<file path="src/rtl/seq_bus_datapath_if.sv">
// seq_bus_datapath_if: control/handshake bundle between a control unit
// (master) and the single-bus datapath (slave).
//   start   : request, sampled only while the datapath is idle
//   op      : 4-bit operation code
//   ra/rb/rc: source A, source B and destination register indices
//   Mdatain : memory read data consumed by LDM
//   busy    : high while an instruction is in flight
//   done    : one-cycle completion pulse
//   err     : valid with done; 1 = illegal op, nothing written
interface seq_bus_datapath_if #(
  parameter int WIDTH = 32,
  parameter int NREGS = 16
);
  localparam int RW = $clog2(NREGS);

  logic             start;
  logic [3:0]       op;
  logic [RW-1:0]    ra;
  logic [RW-1:0]    rb;
  logic [RW-1:0]    rc;
  logic [WIDTH-1:0] Mdatain;
  logic             busy;
  logic             done;
  logic             err;

  modport master (
    output start, op, ra, rb, rc, Mdatain,
    input  busy, done, err
  );

  modport slave (
    input  start, op, ra, rb, rc, Mdatain,
    output busy, done, err
  );
endinterface

</file>
<file path="src/rtl/seq_bus_datapath.sv">
// seq_bus_datapath: single internal bus joining NREGS general registers,
// Y, a double-width Z, HI, LO and MDR, driven by an internal T-state
// sequencer so one start pulse runs a whole register-to-register op.
// Ports:
//   Clock    : rising-edge clock
//   Clear    : asynchronous active-low reset
//   ctl      : control/handshake bundle (slave side)
//   bus_out  : current internal bus value
//   hi_out   : HI register
//   lo_out   : LO register
//   dbg_sel  : debug register select
//   dbg_data : combinational read of R[dbg_sel]
module seq_bus_datapath #(
  parameter int WIDTH   = 32,
  parameter int NREGS   = 16,
  parameter bit R0_ZERO = 1'b0
) (
  input  logic                     Clock,
  input  logic                     Clear,
  seq_bus_datapath_if.slave        ctl,
  output logic [WIDTH-1:0]         bus_out,
  output logic [WIDTH-1:0]         hi_out,
  output logic [WIDTH-1:0]         lo_out,
  input  logic [$clog2(NREGS)-1:0] dbg_sel,
  output logic [WIDTH-1:0]         dbg_data
);
  localparam int RW  = $clog2(NREGS);
  localparam int SHW = $clog2(WIDTH);

  localparam logic [3:0] OP_ADD  = 4'd0;
  localparam logic [3:0] OP_SUB  = 4'd1;
  localparam logic [3:0] OP_AND  = 4'd2;
  localparam logic [3:0] OP_OR   = 4'd3;
  localparam logic [3:0] OP_SHL  = 4'd4;
  localparam logic [3:0] OP_SHR  = 4'd5;
  localparam logic [3:0] OP_MUL  = 4'd6;
  localparam logic [3:0] OP_LDM  = 4'd7;
  localparam logic [3:0] OP_MFHI = 4'd8;
  localparam logic [3:0] OP_MFLO = 4'd9;

  typedef enum logic [2:0] {
    S_IDLE, S_TM, S_TA, S_TB, S_TW, S_TH, S_DONE
  } state_e;

  state_e               state_q, state_d;
  logic [3:0]           op_q, op_d;
  logic [RW-1:0]        ra_q, ra_d, rb_q, rb_d, rc_q, rc_d;
  logic [WIDTH-1:0]     regs_q [NREGS];
  logic [WIDTH-1:0]     regs_d [NREGS];
  logic [WIDTH-1:0]     y_q, y_d;
  logic [2*WIDTH-1:0]   z_q, z_d;
  logic [WIDTH-1:0]     hi_q, hi_d, lo_q, lo_d, mdr_q, mdr_d;
  logic                 busy_q, busy_d, done_q, done_d, err_q, err_d;

  logic [WIDTH-1:0]     rd_a, rd_b, bus;
  logic [2*WIDTH-1:0]   alu_res;
  logic                 rc_writable;

  // With R0_ZERO set, R0 is a hardwired zero source and a sink for writes.
  assign rd_a        = (R0_ZERO && ra_q == '0) ? '0 : regs_q[ra_q];
  assign rd_b        = (R0_ZERO && rb_q == '0) ? '0 : regs_q[rb_q];
  assign rc_writable = !(R0_ZERO && rc_q == '0);

  // Bus source per state; MDR is the sole driver while memory data loads.
  always_comb begin
    bus = '0;
    case (state_q)
      S_TA: bus = rd_a;
      S_TB: bus = rd_b;
      S_TM: bus = mdr_q;
      S_TW: begin
        case (op_q)
          OP_LDM:  bus = mdr_q;
          OP_MFHI: bus = hi_q;
          OP_MFLO: bus = lo_q;
          default: bus = z_q[WIDTH-1:0];
        endcase
      end
      S_TH:    bus = z_q[2*WIDTH-1:WIDTH];
      default: bus = '0;
    endcase
  end

  // ALU: Y is operand A, the bus carries operand B during TB. Non-MUL
  // results leave the upper Z half at zero.
  always_comb begin
    alu_res = '0;
    case (op_q)
      OP_ADD: alu_res = {{WIDTH{1'b0}}, y_q + bus};
      OP_SUB: alu_res = {{WIDTH{1'b0}}, y_q - bus};
      OP_AND: alu_res = {{WIDTH{1'b0}}, y_q & bus};
      OP_OR:  alu_res = {{WIDTH{1'b0}}, y_q | bus};
      OP_SHL: alu_res = {{WIDTH{1'b0}}, y_q << bus[SHW-1:0]};
      OP_SHR: alu_res = {{WIDTH{1'b0}}, y_q >> bus[SHW-1:0]};
      OP_MUL: alu_res = {{WIDTH{1'b0}}, y_q} * {{WIDTH{1'b0}}, bus};
      default: alu_res = '0;
    endcase
  end

  always_comb begin
    // NOTE: every _d takes its _q value first so no path leaves a variable
    // unassigned; without these defaults synthesis would infer latches.
    state_d = state_q;
    op_d    = op_q;
    ra_d    = ra_q;
    rb_d    = rb_q;
    rc_d    = rc_q;
    regs_d  = regs_q;
    y_d     = y_q;
    z_d     = z_q;
    hi_d    = hi_q;
    lo_d    = lo_q;
    mdr_d   = mdr_q;

    case (state_q)
      S_IDLE: begin
        if (ctl.start) begin
          op_d = ctl.op;
          ra_d = ctl.ra;
          rb_d = ctl.rb;
          rc_d = ctl.rc;
          case (ctl.op)
            OP_ADD, OP_SUB, OP_AND, OP_OR,
            OP_SHL, OP_SHR, OP_MUL:  state_d = S_TA;
            OP_LDM:                  state_d = S_TM;
            OP_MFHI, OP_MFLO:        state_d = S_TW;
            default:                 state_d = S_DONE;
          endcase
        end
      end
      S_TA: begin
        y_d     = bus;
        state_d = S_TB;
      end
      S_TB: begin
        z_d     = alu_res;
        state_d = S_TW;
      end
      S_TM: begin
        mdr_d   = ctl.Mdatain;
        state_d = S_TW;
      end
      S_TW: begin
        if (op_q == OP_MUL) begin
          lo_d    = bus;
          state_d = S_TH;
        end else begin
          if (rc_writable) regs_d[rc_q] = bus;
          state_d = S_DONE;
        end
      end
      S_TH: begin
        hi_d    = bus;
        state_d = S_DONE;
      end
      default: state_d = S_IDLE;
    endcase

    // Status outputs are registered: computed from the next state.
    busy_d = (state_d != S_IDLE);
    done_d = (state_d == S_DONE);
    err_d  = (state_d == S_DONE) && (op_d > OP_MFLO);
  end

  always_ff @(posedge Clock or negedge Clear) begin
    if (!Clear) begin
      state_q <= S_IDLE;
      op_q    <= '0;
      ra_q    <= '0;
      rb_q    <= '0;
      rc_q    <= '0;
      // NOTE: the register file must power up cleared, so it is built from
      // resettable flops rather than a RAM macro.
      for (int i = 0; i < NREGS; i++) regs_q[i] <= '0;
      y_q     <= '0;
      z_q     <= '0;
      hi_q    <= '0;
      lo_q    <= '0;
      mdr_q   <= '0;
      busy_q  <= 1'b0;
      done_q  <= 1'b0;
      err_q   <= 1'b0;
    end else begin
      // NOTE: non-blocking assignments so every flop samples pre-edge values.
      state_q <= state_d;
      op_q    <= op_d;
      ra_q    <= ra_d;
      rb_q    <= rb_d;
      rc_q    <= rc_d;
      regs_q  <= regs_d;
      y_q     <= y_d;
      z_q     <= z_d;
      hi_q    <= hi_d;
      lo_q    <= lo_d;
      mdr_q   <= mdr_d;
      busy_q  <= busy_d;
      done_q  <= done_d;
      err_q   <= err_d;
    end
  end

  assign ctl.busy = busy_q;
  assign ctl.done = done_q;
  assign ctl.err  = err_q;
  assign bus_out  = bus;
  assign hi_out   = hi_q;
  assign lo_out   = lo_q;
  assign dbg_data = (R0_ZERO && dbg_sel == '0) ? '0 : regs_q[dbg_sel];
endmodule

</file>
<file path="src/flat_wrapper.sv">
// flat-port wrapper written by rule: the top's interface ports become plain ports
module seq_bus_datapath_flat 
#(
  parameter int WIDTH   = 32,
  parameter int NREGS   = 16,
  parameter bit R0_ZERO = 1'b0
)
  (Clock, Clear, bus_out, hi_out, lo_out, dbg_sel, dbg_data, ctl_start, ctl_op, ctl_ra, ctl_rb, ctl_rc, ctl_Mdatain, ctl_busy, ctl_done, ctl_err);
  seq_bus_datapath_if #(.WIDTH(WIDTH), .NREGS(NREGS)) ctl_i ();
  input  logic Clock;
  input  logic Clear;
  output logic [WIDTH-1:0] bus_out;
  output logic [WIDTH-1:0] hi_out;
  output logic [WIDTH-1:0] lo_out;
  input  logic [$clog2(NREGS)-1:0] dbg_sel;
  output logic [WIDTH-1:0] dbg_data;
  input wire logic [$bits(ctl_i.start)-1:0] ctl_start;
  input wire logic [$bits(ctl_i.op)-1:0] ctl_op;
  input wire logic [$bits(ctl_i.ra)-1:0] ctl_ra;
  input wire logic [$bits(ctl_i.rb)-1:0] ctl_rb;
  input wire logic [$bits(ctl_i.rc)-1:0] ctl_rc;
  input wire logic [$bits(ctl_i.Mdatain)-1:0] ctl_Mdatain;
  output wire logic [$bits(ctl_i.busy)-1:0] ctl_busy;
  output wire logic [$bits(ctl_i.done)-1:0] ctl_done;
  output wire logic [$bits(ctl_i.err)-1:0] ctl_err;
  assign ctl_i.start = ctl_start;
  assign ctl_i.op = ctl_op;
  assign ctl_i.ra = ctl_ra;
  assign ctl_i.rb = ctl_rb;
  assign ctl_i.rc = ctl_rc;
  assign ctl_i.Mdatain = ctl_Mdatain;
  assign ctl_busy = ctl_i.busy;
  assign ctl_done = ctl_i.done;
  assign ctl_err = ctl_i.err;
  seq_bus_datapath #(.WIDTH(WIDTH), .NREGS(NREGS), .R0_ZERO(R0_ZERO)) u_core (.Clock(Clock), .Clear(Clear), .ctl(ctl_i), .bus_out(bus_out), .hi_out(hi_out), .lo_out(lo_out), .dbg_sel(dbg_sel), .dbg_data(dbg_data));
endmodule
</file>
<file path="config.mk">
export PLATFORM = ihp-sg13g2
export DESIGN_NAME = seq_bus_datapath_flat
export DESIGN_NICKNAME = d
export VERILOG_FILES = /design/src/rtl/seq_bus_datapath_if.sv /design/src/rtl/seq_bus_datapath.sv /design/src/flat_wrapper.sv
export SDC_FILE = /design/constraint.sdc
export NUM_CORES = 2
export LEC_CHECK = 0
export BUFFER_PORTS_ARGS = -buffer_cell sg13g2_buf_2
export CAP_MARGIN = 20
export CORE_MARGIN = 24
export CORE_UTILIZATION = 67
export DETAILED_ROUTE_END_ITERATION = 10
export PLACE_DENSITY = 0.85
export SYNTH_ARGS = -nofsm -noshare
export SYNTH_HDL_FRONTEND = slang
export SYNTH_SLANG_ARGS = --single-unit
</file>
<file path="constraint.sdc">
create_clock -name Clock -period 6.6 [get_ports Clock]
set_clock_uncertainty 0.05 [all_clocks]
set_input_delay 1.32 -clock Clock [delete_from_list [all_inputs] [get_ports Clock]]
set_output_delay 1.32 -clock Clock [all_outputs]
set_load 0.01 [all_outputs]
</file>
<file path="ihp-sg13g2_excerpts/config.mk">
# Some lines of ihp-sg13g2/config.mk
# The design's config.mk overrides what is set with ?=.
export DONT_USE_CELLS += \
sg13g2_lgcp_1 \
sg13g2_sighold \
sg13g2_slgcp_1 \
sg13g2_dfrbp_2
export MIN_ROUTING_LAYER    ?= Metal2
export MAX_ROUTING_LAYER    ?= Metal5
</file>
<file path="ihp-sg13g2_excerpts/tech.lef">
# Some lines of ihp-sg13g2/lef/sg13g2_tech.lef
LAYER Metal2
  TYPE ROUTING ;
  DIRECTION VERTICAL ;
  PITCH 0.48 ;
  WIDTH 0.20 ;
END Metal2
LAYER Metal3
  TYPE ROUTING ;
  DIRECTION HORIZONTAL ;
  PITCH 0.42 ;
  WIDTH 0.20 ;
END Metal3
LAYER Metal4
  TYPE ROUTING ;
  DIRECTION VERTICAL ;
  PITCH 0.48 ;
  WIDTH 0.20 ;
END Metal4
LAYER Metal5
  TYPE ROUTING ;
  DIRECTION HORIZONTAL ;
  PITCH 0.42 ;
  WIDTH 0.20 ;
END Metal5
# Some lines of ihp-sg13g2/lef/sg13g2_stdcell.lef
SITE CoreSite
  CLASS CORE ;
  SIZE 0.48 BY 3.78 ;
END CoreSite
</file>
<file path="ihp-sg13g2_excerpts/setRC.tcl">
# Some lines of ihp-sg13g2/setRC.tcl
# kohm/um and pF/um, for estimates until the routed wires are extracted.
set_layer_rc -layer Metal2 -resistance 2.53519E-03 -capacitance 1.69121E-04
set_layer_rc -layer Metal3 -resistance 1.54329E-03 -capacitance 1.82832E-04
set_layer_rc -layer Metal4 -resistance 6.31424E-04 -capacitance 1.66454E-04
set_layer_rc -layer Metal5 -resistance 6.84051E-04 -capacitance 8.57431E-05
set_wire_rc -signal -resistance 2.07259E-03 -capacitance 1.73072E-04
set_wire_rc -clock -resistance 2.48603E-03 -capacitance 1.44812E-04
</file>
<file path="ihp-sg13g2_excerpts/cells.lib">
/* Excerpt of the cell library that the flow read, with its values unchanged. It holds, for a
   selection of cell families, the type with the most instances after synthesis. Some cells of the
   worst setup path after synthesis are included. Delay tables are given for some arcs of that path.
   Everything else is left out. */
/* ihp-sg13g2/lib/sg13g2_stdcell_typ_1p20V_25C.lib */
library (sg13g2_stdcell_typ_1p20V_25C) {
  delay_model : table_lookup;
  capacitive_load_unit (1,pf);
  leakage_power_unit : "1pW";
  time_unit : "1ns";
  voltage_unit : "1V";
  input_threshold_pct_fall : 50;
  input_threshold_pct_rise : 50;
  nom_temperature : 25;
  nom_voltage : 1.2;
  output_threshold_pct_fall : 50;
  output_threshold_pct_rise : 50;
  slew_lower_threshold_pct_fall : 20;
  slew_lower_threshold_pct_rise : 20;
  slew_upper_threshold_pct_fall : 80;
  slew_upper_threshold_pct_rise : 80;
  operating_conditions (sg13g2_stdcell_typ_1p20V_25C) {
    process : 1;
    temperature : 25;
    voltage : 1.2;
  }
  lu_table_template (TIMING_DELAY_7x7ds1) {
    variable_1 : input_net_transition;
    variable_2 : total_output_net_capacitance;
  }
  cell (sg13g2_buf_1) {
    area : 7.2576;
    cell_leakage_power : 110.317;
    pin (X) {
      direction : "output";
      function : "A";
      max_capacitance : 0.3;
    }
    pin (A) {
      direction : "input";
      capacitance : 0.00226339;
      rise_capacitance : 0.00229273;
      fall_capacitance : 0.00223405;
    }
  }
  cell (sg13g2_buf_8) {
    area : 23.5872;
    pin (X) {
      direction : "output";
      function : "A";
      max_capacitance : 2.4;
      timing () {
        related_pin : "A";
        timing_sense : positive_unate;
        timing_type : combinational;
        cell_rise (TIMING_DELAY_7x7ds1) {
          index_1 ("0.0186, 0.0966, 0.174, 0.3294, 0.6408, 1.263, 2.5074");
          index_2 ("0.001, 0.1872, 0.312, 0.5184, 0.864, 1.44, 2.4");
          values ( \
            "0.0558704, 0.128711, 0.172578, 0.244419, 0.365035, 0.565099, 0.898737", \
            "0.0936785, 0.167695, 0.211413, 0.283443, 0.403843, 0.604508, 0.938082", \
            "0.118276, 0.194256, 0.23788, 0.309986, 0.430223, 0.630608, 0.964049", \
            "0.153844, 0.234287, 0.277558, 0.348997, 0.468887, 0.668695, 1.00243", \
            "0.202884, 0.292883, 0.335451, 0.406911, 0.526009, 0.725633, 1.05896", \
            "0.269509, 0.377137, 0.419155, 0.489546, 0.608051, 0.806617, 1.13888", \
            "0.359444, 0.487487, 0.536873, 0.606497, 0.725066, 0.923544, 1.25452" \
          );
        }
      }
    }
    pin (A) {
      direction : "input";
      capacitance : 0.00856578;
      rise_capacitance : 0.00870885;
      fall_capacitance : 0.00842272;
    }
  }
  cell (sg13g2_nand2_1) {
    area : 7.2576;
    cell_leakage_power : 81.2456;
    pin (Y) {
      direction : "output";
      function : "!(A*B)";
      max_capacitance : 0.3;
    }
    pin (A) {
      direction : "input";
      capacitance : 0.00288593;
      rise_capacitance : 0.00292764;
      fall_capacitance : 0.00284422;
    }
    pin (B) {
      direction : "input";
      capacitance : 0.00297812;
      rise_capacitance : 0.00309603;
      fall_capacitance : 0.0028602;
    }
  }
  cell (sg13g2_o21ai_1) {
    area : 9.072;
    cell_leakage_power : 126.64;
    pin (Y) {
      direction : "output";
      function : "!((A1+A2)*B1)";
      max_capacitance : 0.3;
    }
    pin (A1) {
      direction : "input";
      capacitance : 0.00337155;
      rise_capacitance : 0.00346418;
      fall_capacitance : 0.00327892;
    }
    pin (A2) {
      direction : "input";
      capacitance : 0.0033406;
      rise_capacitance : 0.00352754;
      fall_capacitance : 0.00315366;
    }
    pin (B1) {
      direction : "input";
      capacitance : 0.00320963;
      rise_capacitance : 0.00329962;
      fall_capacitance : 0.00311964;
    }
  }
  cell (sg13g2_or3_1) {
    area : 12.7008;
    pin (X) {
      direction : "output";
      function : "(A+B+C)";
      max_capacitance : 0.3;
      timing () {
        related_pin : "B";
        timing_sense : positive_unate;
        timing_type : combinational;
        cell_rise (TIMING_DELAY_7x7ds1) {
          index_1 ("0.0186, 0.0966, 0.174, 0.3294, 0.6408, 1.263, 2.5074");
          index_2 ("0.001, 0.0234, 0.039, 0.0648, 0.108, 0.18, 0.3");
          values ( \
            "0.0619402, 0.128653, 0.172164, 0.243598, 0.363272, 0.562185, 0.893444", \
            "0.100845, 0.168181, 0.211721, 0.283231, 0.402853, 0.602032, 0.933461", \
            "0.126526, 0.195142, 0.23864, 0.310164, 0.429851, 0.628781, 0.960133", \
            "0.163857, 0.234807, 0.278529, 0.349822, 0.469597, 0.668609, 0.99984", \
            "0.215214, 0.293916, 0.336869, 0.407926, 0.527219, 0.72569, 1.05838", \
            "0.282335, 0.375686, 0.420568, 0.491051, 0.610327, 0.807465, 1.13818", \
            "0.368748, 0.485311, 0.533065, 0.603755, 0.722969, 0.921257, 1.25198" \
          );
        }
      }
    }
    pin (A) {
      direction : "input";
      capacitance : 0.00259423;
      rise_capacitance : 0.00260481;
      fall_capacitance : 0.00258366;
    }
    pin (B) {
      direction : "input";
      capacitance : 0.00252763;
      rise_capacitance : 0.00256438;
      fall_capacitance : 0.00249088;
    }
    pin (C) {
      direction : "input";
      capacitance : 0.00240308;
      rise_capacitance : 0.00249939;
      fall_capacitance : 0.00230678;
    }
  }
}
</file>
* Word-level counts from Yosys, hierarchy flattened
Memory sizes are Yosys's and may differ from the RTL's.
Index checks and enable logic that the tools add are counted.
** Word-level totals
- Register bits :: 726
- Memory bits (read-only) :: 48
- Word-level logic and storage cells :: 92
- Memories :: 1
** Memory list
- (name not given) :: words 16, bits a word 3, rd ports 1, clocked after Yosys merged registers in 0, wr ports 0, line seq_bus_datapath.sv:122 : case (ctl.op)
** Cells by class
- Add/subtract/negate cells :: 2
- $mul :: 1
- Magnitude comparators :: 6
- Equality and inequality tests :: 15
- Shift operators :: 2
- Multiplexer cells :: 20
- Bitwise gates (word level) :: 7
- Reduce and logical (&&, ||, !) cells :: 9
** Operator list (number)
- 512-bit bitwise mux :: 1
- 64-bit one-hot mux with 7 select lines :: 1
- 32-bit binary-select mux with 4-bit select :: 3
- 32-bit two-way mux :: 7
- 32-bit one-hot mux with 5 select lines :: 1
- 32-bit demux with 4-bit select :: 1
- 32-bit one-hot mux with 3 select lines :: 1
- 32-bit by 32-bit multiplier with 64-bit output :: 1
- 32-bit adder :: 1
- 32-bit AND :: 1
- 32-bit bitwise OR :: 1
- 32-bit by 5-bit left shift with 32-bit output :: 1
- 32-bit by 5-bit >> shifter with 32-bit output :: 1
- 32-bit subtractor :: 1
- 5-bit greater-or-equal comparator (second input constant) :: 4
- 4-bit inverter with 5-bit output :: 4
- 4-bit by 3-bit == test with 1-bit output (second input constant) :: 4
- 3-bit one-hot mux with 5 select lines :: 1
- 3-bit == test (second input constant) :: 3
- 4-bit by 2-bit == test with 1-bit output (second input constant) :: 2
- 4-bit == test (second input constant) :: 2
- 4-bit two-way mux :: 2
- 3-bit by 2-bit == test with 1-bit output (second input constant) :: 2
- 2-bit AND reduction :: 3
- other kinds (12) :: 13

* Logic depth before layout (Yosys ltp)
- Depth after elaboration :: 7
- Depth in mapped cells :: 60

* Worst setup path before layout
No wires, ideal clock.
- Path kind :: flip-flop to flip-flop
- Start point :: register u_core.op_q[2]
- End point :: register u_core.z_q[61]
- Setup time :: 0.122 ns
- Arrival time :: 5.856 ns
- Data required time :: 6.428 ns
- Slack :: 0.572 ns
- Stages on the path, launching flop included :: 57
- Period minus slack after synthesis :: 6.028 ns
- Cell sequence :: dfrbpq_1 buf_8 nor2b_2 buf_4 and3_1 buf_4 buf_8 a221oi_1 or3_1 buf_4 and4_1 buf_8 inv_4 a221oi_1 buf_2 or4_1 nand4_1 buf_2 [21 not listed] o21ai_1 a22oi_1 o21ai_1 buf_4 a22oi_1 buf_4 o21ai_1 a22oi_1 nor2_2 o21ai_1 nand4_1 buf_4 a21oi_2 o21ai_1 and2_2 buf_8 nand4_1 nand3b_1
** On the way
- Longest elaborated chain between the ends :: 5
** Ends and longest elaborated chain
- from (decl) :: line seq_bus_datapath.sv:46 : logic [3:0] op_q, op_d;
- from (signal assigned) :: line seq_bus_datapath.sv:186 : op_q <= op_d;
- 4-bit == test or 4-bit by 3-bit == test with 1-bit output (tied branches) :: line seq_bus_datapath.sv:72 : case (op_q)
- 32-bit one-hot mux with 3 select lines :: line seq_bus_datapath.sv:72
- 32-bit one-hot mux with 5 select lines :: line seq_bus_datapath.sv:67 : case (state_q)
- 32-bit by 32-bit multiplier with 64-bit output :: line seq_bus_datapath.sv:95 : OP_MUL: alu_res = {{WIDTH{1'b0}}, y_q} * {{WIDTH{1'b0}}, bus};
- 64-bit one-hot mux with 7 select lines * :: line seq_bus_datapath.sv:88 : case (op_q)
- to (signal assigned) :: line seq_bus_datapath.sv:192 : z_q <= z_d;
- to (decl) :: line seq_bus_datapath.sv:51 : logic [2*WIDTH-1:0] z_q, z_d;
Every way passes the cells marked *; elsewhere a longest branch is shown, timed or not.
A chain may end at the register's enable or synchronous reset.

* Final worst setup path
- Start point :: register u_core.ra_q[3]
- End point :: register u_core.z_q[60]
** On the way
- Longest elaborated chain between the ends :: 7
** Ends and longest elaborated chain
- from (decl) :: line seq_bus_datapath.sv:47 : logic [RW-1:0] ra_q, ra_d, rb_q, rb_d, rc_q, rc_d;
- from (signal assigned) :: line seq_bus_datapath.sv:187 : ra_q <= ra_d;
- 4-bit inverter with 5-bit output (implied by the code) :: line seq_bus_datapath.sv:60 : assign rd_a = (R0_ZERO && ra_q == '0) ? '0 : regs_q[ra_q];
- 32-bit binary-select mux with 4-bit select :: line seq_bus_datapath.sv:60
- 32-bit two-way mux (implied by the code) (2 in series) :: line seq_bus_datapath.sv:60
- 32-bit one-hot mux with 5 select lines :: line seq_bus_datapath.sv:67
- 32-bit by 32-bit multiplier with 64-bit output :: line seq_bus_datapath.sv:95
- 64-bit one-hot mux with 7 select lines :: line seq_bus_datapath.sv:88
No other way between the ends. The select of a mux whose other input is x is not followed.

* Use of the excerpt's cells after synthesis
** Cells by type
- buf_1 :: number 1796, area 13034.6 um^2
- nand2_1 :: number 1724, area 12512.1 um^2
- o21ai_1 :: number 1435, area 13018.3 um^2
- buf_8 :: number 195, area 4599.5 um^2
- or3_1 :: number 125, area 1587.6 um^2
- other types (38) :: number 9509, area 142429.7 um^2
- total :: number 14784, area 187181.9 um^2

* Slew, load and delay along the worst setup path after synthesis
No wires, ideal clock.
** Launch
- Path kind :: flip-flop to flip-flop
- Clock arrival at the launching flip-flop :: 0.0000 ns
** Arcs
- dfrbpq_1 :: pins CLK to Q, edge in and out rise to fall, input slew 0.0000 ns, output load 0.0084 pF, cell delay 0.1635 ns
- buf_8 :: pins A to X, edge in and out fall to fall, input slew 0.0358 ns, output load 0.0258 pF, cell delay 0.0800 ns
- nor2b_2 :: pins B_N to Y, edge in and out fall to fall, input slew 0.0258 ns, output load 0.0036 pF, cell delay 0.0768 ns
- buf_4 :: pins A to X, edge in and out fall to fall, input slew 0.0237 ns, output load 0.0139 pF, cell delay 0.0739 ns
- and3_1 :: pins C to X, edge in and out fall to fall, input slew 0.0260 ns, output load 0.0036 pF, cell delay 0.0794 ns
- buf_4 :: pins A to X, edge in and out fall to fall, input slew 0.0242 ns, output load 0.0114 pF, cell delay 0.0724 ns
- buf_8 :: pins A to X, edge in and out fall to fall, input slew 0.0242 ns, output load 0.0292 pF, cell delay 0.0756 ns
- a221oi_1 :: pins B2 to Y, edge in and out fall to rise, input slew 0.0266 ns, output load 0.0026 pF, cell delay 0.1243 ns
- or3_1 :: pins B to X, edge in and out rise to rise, input slew 0.1023 ns, output load 0.0039 pF, cell delay 0.1113 ns
- buf_4 :: pins A to X, edge in and out rise to rise, input slew 0.0298 ns, output load 0.0108 pF, cell delay 0.0849 ns
- and4_1 :: pins A to X, edge in and out rise to rise, input slew 0.0290 ns, output load 0.0087 pF, cell delay 0.1463 ns
- buf_8 :: pins A to X, edge in and out rise to rise, input slew 0.0611 ns, output load 0.0171 pF, cell delay 0.0828 ns
- [33 not listed]
- o21ai_1 :: pins A1 to Y, edge in and out fall to rise, input slew 0.0260 ns, output load 0.0088 pF, cell delay 0.1245 ns
- a22oi_1 :: pins B1 to Y, edge in and out rise to fall, input slew 0.1272 ns, output load 0.0055 pF, cell delay 0.0934 ns
- nor2_2 :: pins B to Y, edge in and out fall to rise, input slew 0.0692 ns, output load 0.0118 pF, cell delay 0.0815 ns
- o21ai_1 :: pins B1 to Y, edge in and out rise to fall, input slew 0.0743 ns, output load 0.0029 pF, cell delay 0.0546 ns
- nand4_1 :: pins B to Y, edge in and out fall to rise, input slew 0.0426 ns, output load 0.0039 pF, cell delay 0.0487 ns
- buf_4 :: pins A to X, edge in and out rise to rise, input slew 0.0445 ns, output load 0.0132 pF, cell delay 0.0947 ns
- a21oi_2 :: pins A1 to Y, edge in and out rise to fall, input slew 0.0317 ns, output load 0.0061 pF, cell delay 0.0519 ns
- o21ai_1 :: pins A1 to Y, edge in and out fall to rise, input slew 0.0401 ns, output load 0.0026 pF, cell delay 0.0861 ns
- and2_2 :: pins B to X, edge in and out rise to rise, input slew 0.0666 ns, output load 0.0087 pF, cell delay 0.1202 ns
- buf_8 :: pins A to X, edge in and out rise to rise, input slew 0.0401 ns, output load 0.0144 pF, cell delay 0.0716 ns
- nand4_1 :: pins D to Y, edge in and out rise to fall, input slew 0.0218 ns, output load 0.0029 pF, cell delay 0.0989 ns
- nand3b_1 :: pins C to Y, edge in and out fall to rise, input slew 0.0859 ns, output load 0.0014 pF, cell delay 0.0593 ns
** End of the path
- Arrival time :: 5.8557 ns
- Data required time :: 6.4277 ns
- Slack :: 0.5720 ns

==> results.tsv <==
stage	metric	value	unit
outcome	outcome	finished with violations	
outcome	violations	design-rule violations, max-fanout violations, negative setup slack	
clock_tree	clk_pin_slew_worst_paths	30	ps
floorplanning	die_h	577	µm
detailed_routing	wl_metal2	258	mm
min_path	min_from	u_core.z_q[33]$_DFFE_PN0P_	
logic_synthesis	syn_area_per_cell	12.7	µm²
cells_and_area	antenna_cells	0	
logic_synthesis	synth_mux_area_frac	0.107	
clock_tree	postCtsHoldBufs	0	
logic_synthesis	ys.warnings.count	1	
worst_setup_path	ff2ff_setup_slack	-2080	ps
cells_and_area	final_nets	17600	
place	dp_hpwl	526	mm
cells_and_area	drive_gt1_frac	0.0698	
floorplanning	std_cell_rows	139	
logic_synthesis	ys_top_cells_by_area	dfrbpq_1 19%, xnor2_1 10%, buf_1 7.0%	
detailed_routing	vias_per_cell	8.73	
clock_tree	clock-sinks	726	
worst_setup_path	crit_path_frequent_cell	o21ai_1	
global_route	grt_max_degree	17	
timing	layout_setup_ws	-2080	ps
timing	drv_fanout	1	
global_route	grt_overflow	0	
clock_tree	cts_max_level	4	
worst_setup_path	crit_type	reg -> reg	
clock_tree	clock_path_buffers	3	
detailed_routing	antenna_left	0	
worst_setup_path	path_max_fanout	7	
floorplanning	fp.dieW	577	µm
clock_tree	tritoncts	done	
clock_tree	clock_latency	480	ps
global_route	grt_pass1_wl	1070	mm
detailed_routing	drc	421	
timing	hold_ws	289	ps
logic_synthesis	synth_comb_area_leader	simple AND/OR/NAND/NOR gates	
worst_setup_path	crit_path_start	u_core.ra_q[3]$_DFFE_PN0P_	
timing	final_max_slew_viol_count	0	
timing	period_needed	8680	ps
cells_and_area	synthToLayoutAreaGrowth	13.1	%
detailed_routing	top_layer	Metal5	
timing	finalSetupViolCount	47	
worst_setup_path	start_kind	register	
clock_tree	root_buffer	buf_16	
logic_synthesis	seq_area_frac_synth	0.190	
cells_and_area	fillers	10400	
floorplanning	ios	186	
logic_synthesis	synth_cells	14800	
global_route	track_usage	0.278	
cells_and_area	final_common_cell	buf_1	
floorplanning	tap_cells	0	
logic_synthesis	yosys_most_used_dff	dfrbpq_1	
global_route	grt_pass1_vias	128000	
floorplanning	core	278000	µm²
place	gp_congestion	0.729	
logic_synthesis	syn_area	187000	µm²
worst_setup_path	cpPeakStageDelay	330	ps
detailed_routing	drtIter0Drc	31600	
detailed_routing	wirelength	812	mm
floorplanning	floorplan.initialDensity	0.674	
logic_synthesis	synth_compound_area_frac	0.202	
detailed_routing	wl_metal3	262	mm
detailed_routing	wire_per_inst	46.3	µm
worst_setup_path	r2r-start	u_core.ra_q[3]$_DFFE_PN0P_	
worst_setup_path	crit_required	6800	ps
global_route	antenna_found_initial	0	
logic_synthesis	synth_xor_area_frac	0.135	
floorplanning	die-area	332000	µm²
clock_tree	cts_buffers	108	
timing	finalHoldViolCount	0	
logic_synthesis	synth-seq-cells	726	
timing	slew_headroom	0.577	
worst_setup_path	arrival	8880	ps
detailed_routing	route.vias.total	153000	
timing	rsz0062_at_grt	yes	
flow_run	cap_viol_max_count	0	
cells_and_area	final_cell_mix	4,114 x buf_1, 1,719 x nand2_1, 1,435 x o21ai_1	
timing	fmax	115	MHz
min_path	hp-class	reg -> reg	
worst_setup_path	slowest_stage	o21ai_1	
logic_synthesis	synth_top_cell_by_area	dfrbpq_1	
cells_and_area	post-route-util	0.763	
logic_synthesis	yosys.area_share.simple	0.234	
detailed_routing	firstDrtPassIters	11	
logic_synthesis	synth_fp_nets	14800	
timing	worstMarginPinSlew	1060	ps
worst_setup_path	crit_path_end_kind	register	
logic_synthesis	synth_cell_type_count	43	
logic_synthesis	synth_top_area_share	0.190	
timing	period_share	1.31	
place	port_buffers	185	
detailed_routing	route.metal4.wl	236	mm
-- state kept, by name, summed over array words and instances (netlist names) --
register,flops
u_core.state_q,3
u_core.hi_out,32
u_core.y_q,32
u_core.mdr_q,32
u_core.rc_q,4
u_core.ctl.busy,1
u_core.ctl.done,1
u_core.rb_q,4
u_core.op_q,4
u_core.z_q,64
u_core.lo_out,32
u_core.ctl.err,1
u_core.regs_q,512
u_core.ra_q,4
-- cells in the mapped netlist, types with 18 or more instances --
cell type  number
buf_8         195
mux2_1        472
a22oi_1       451
nand2b_1      407
a21o_1        450
or2_1         141
buf_4         150
nor3_1        189
and3_1        109
and4_1         63
inv_1         256
nand2_1      1724
buf_16         18
buf_2         279
nand3b_1       39
buf_1        1796
nand3_1       398
a21oi_1      1007
and2_1        238
a221oi_1      323
nand4_1       261
nor2b_1       150
a21oi_2        20
o21ai_1      1435
or4_1          35
xnor2_1      1327
dfrbpq_1      726
nor4_1         80
or3_1         125
xor2_1        413
mux4_1        303
nor2_1       1158
-- cell type report --
cell class | instances | area [µm²] | share of cell area
inverters | 271 | 1580 | 0.00744
repair buffers | 5081 | 42300 | 0.200
clock buffers | 113 | 5130 | 0.0242
clock inverters | 1 | 7.26 | 0.0000343
multi-input cells | 11300 | 127000 | 0.601
flip-flops and latches | 726 | 35600 | 0.168
-- worst paths after layout --
kind,depth (start not counted),to
max,55,u_core.z_q[60]$_DFFE_PN0P_
min,1,u_core.z_q[33]$_DFFE_PN0P_
max reg2reg,55,u_core.z_q[60]$_DFFE_PN0P_
min reg2reg,1,u_core.z_q[33]$_DFFE_PN0P_
max in group asynchronous,7,u_core.regs_q[298]$_DFFE_PN0P_
min in group asynchronous,1,u_core.mdr_q[26]$_DFFE_PN0P_
-- cell families after synthesis --
group | after synthesis
muxes | 775
and+or+nand+nor | 5148
AOI/OAI and AO/OA | 3686
DFF | 726
buffers and inverters | 2709
xor gates and xnor gates | 1740
-- worst max-delay path, delay by kind of cell (launching register included) --
family	cells	cell delay (ps)
xor+xnor	4	760
flops	1	230
compound gates	24	3760
buf+inv	16	1930
simple gates	11	1610
-- per-layer routing --
metal / global-route usage / up-vias
Metal5: 0.0207 / -
Metal4: 0.188 / 7646
Metal3: 0.363 / 24000
Metal2: 0.579 / 65000
Metal1: - / 56500
-- stage by stage --
stage | cells | worst slack [ps] | area [µm²] | setup TNS, ps
after floorplan | 14800 | 572 | 187000 | 0
after global placement | 17200 | -945 | 204000 | -12890
after detailed placement | 17200 | -1390 | 204000 | -25260
after CTS | 17500 | -1060 | 211000 | -18100
after global routing | 17500 | -2070 | 212000 | -57970
final | 17500 | -2080 | 212000 | -57430
-- repair_timing --
action	CTS	global route
pin swaps	99	129
setup endpoints to repair	39	46
setup buffers	170	82
resized for setup	116	101
Power is not shown: default switching activity piles up to over one toggle a cycle in this logic, so the estimate is an artifact.
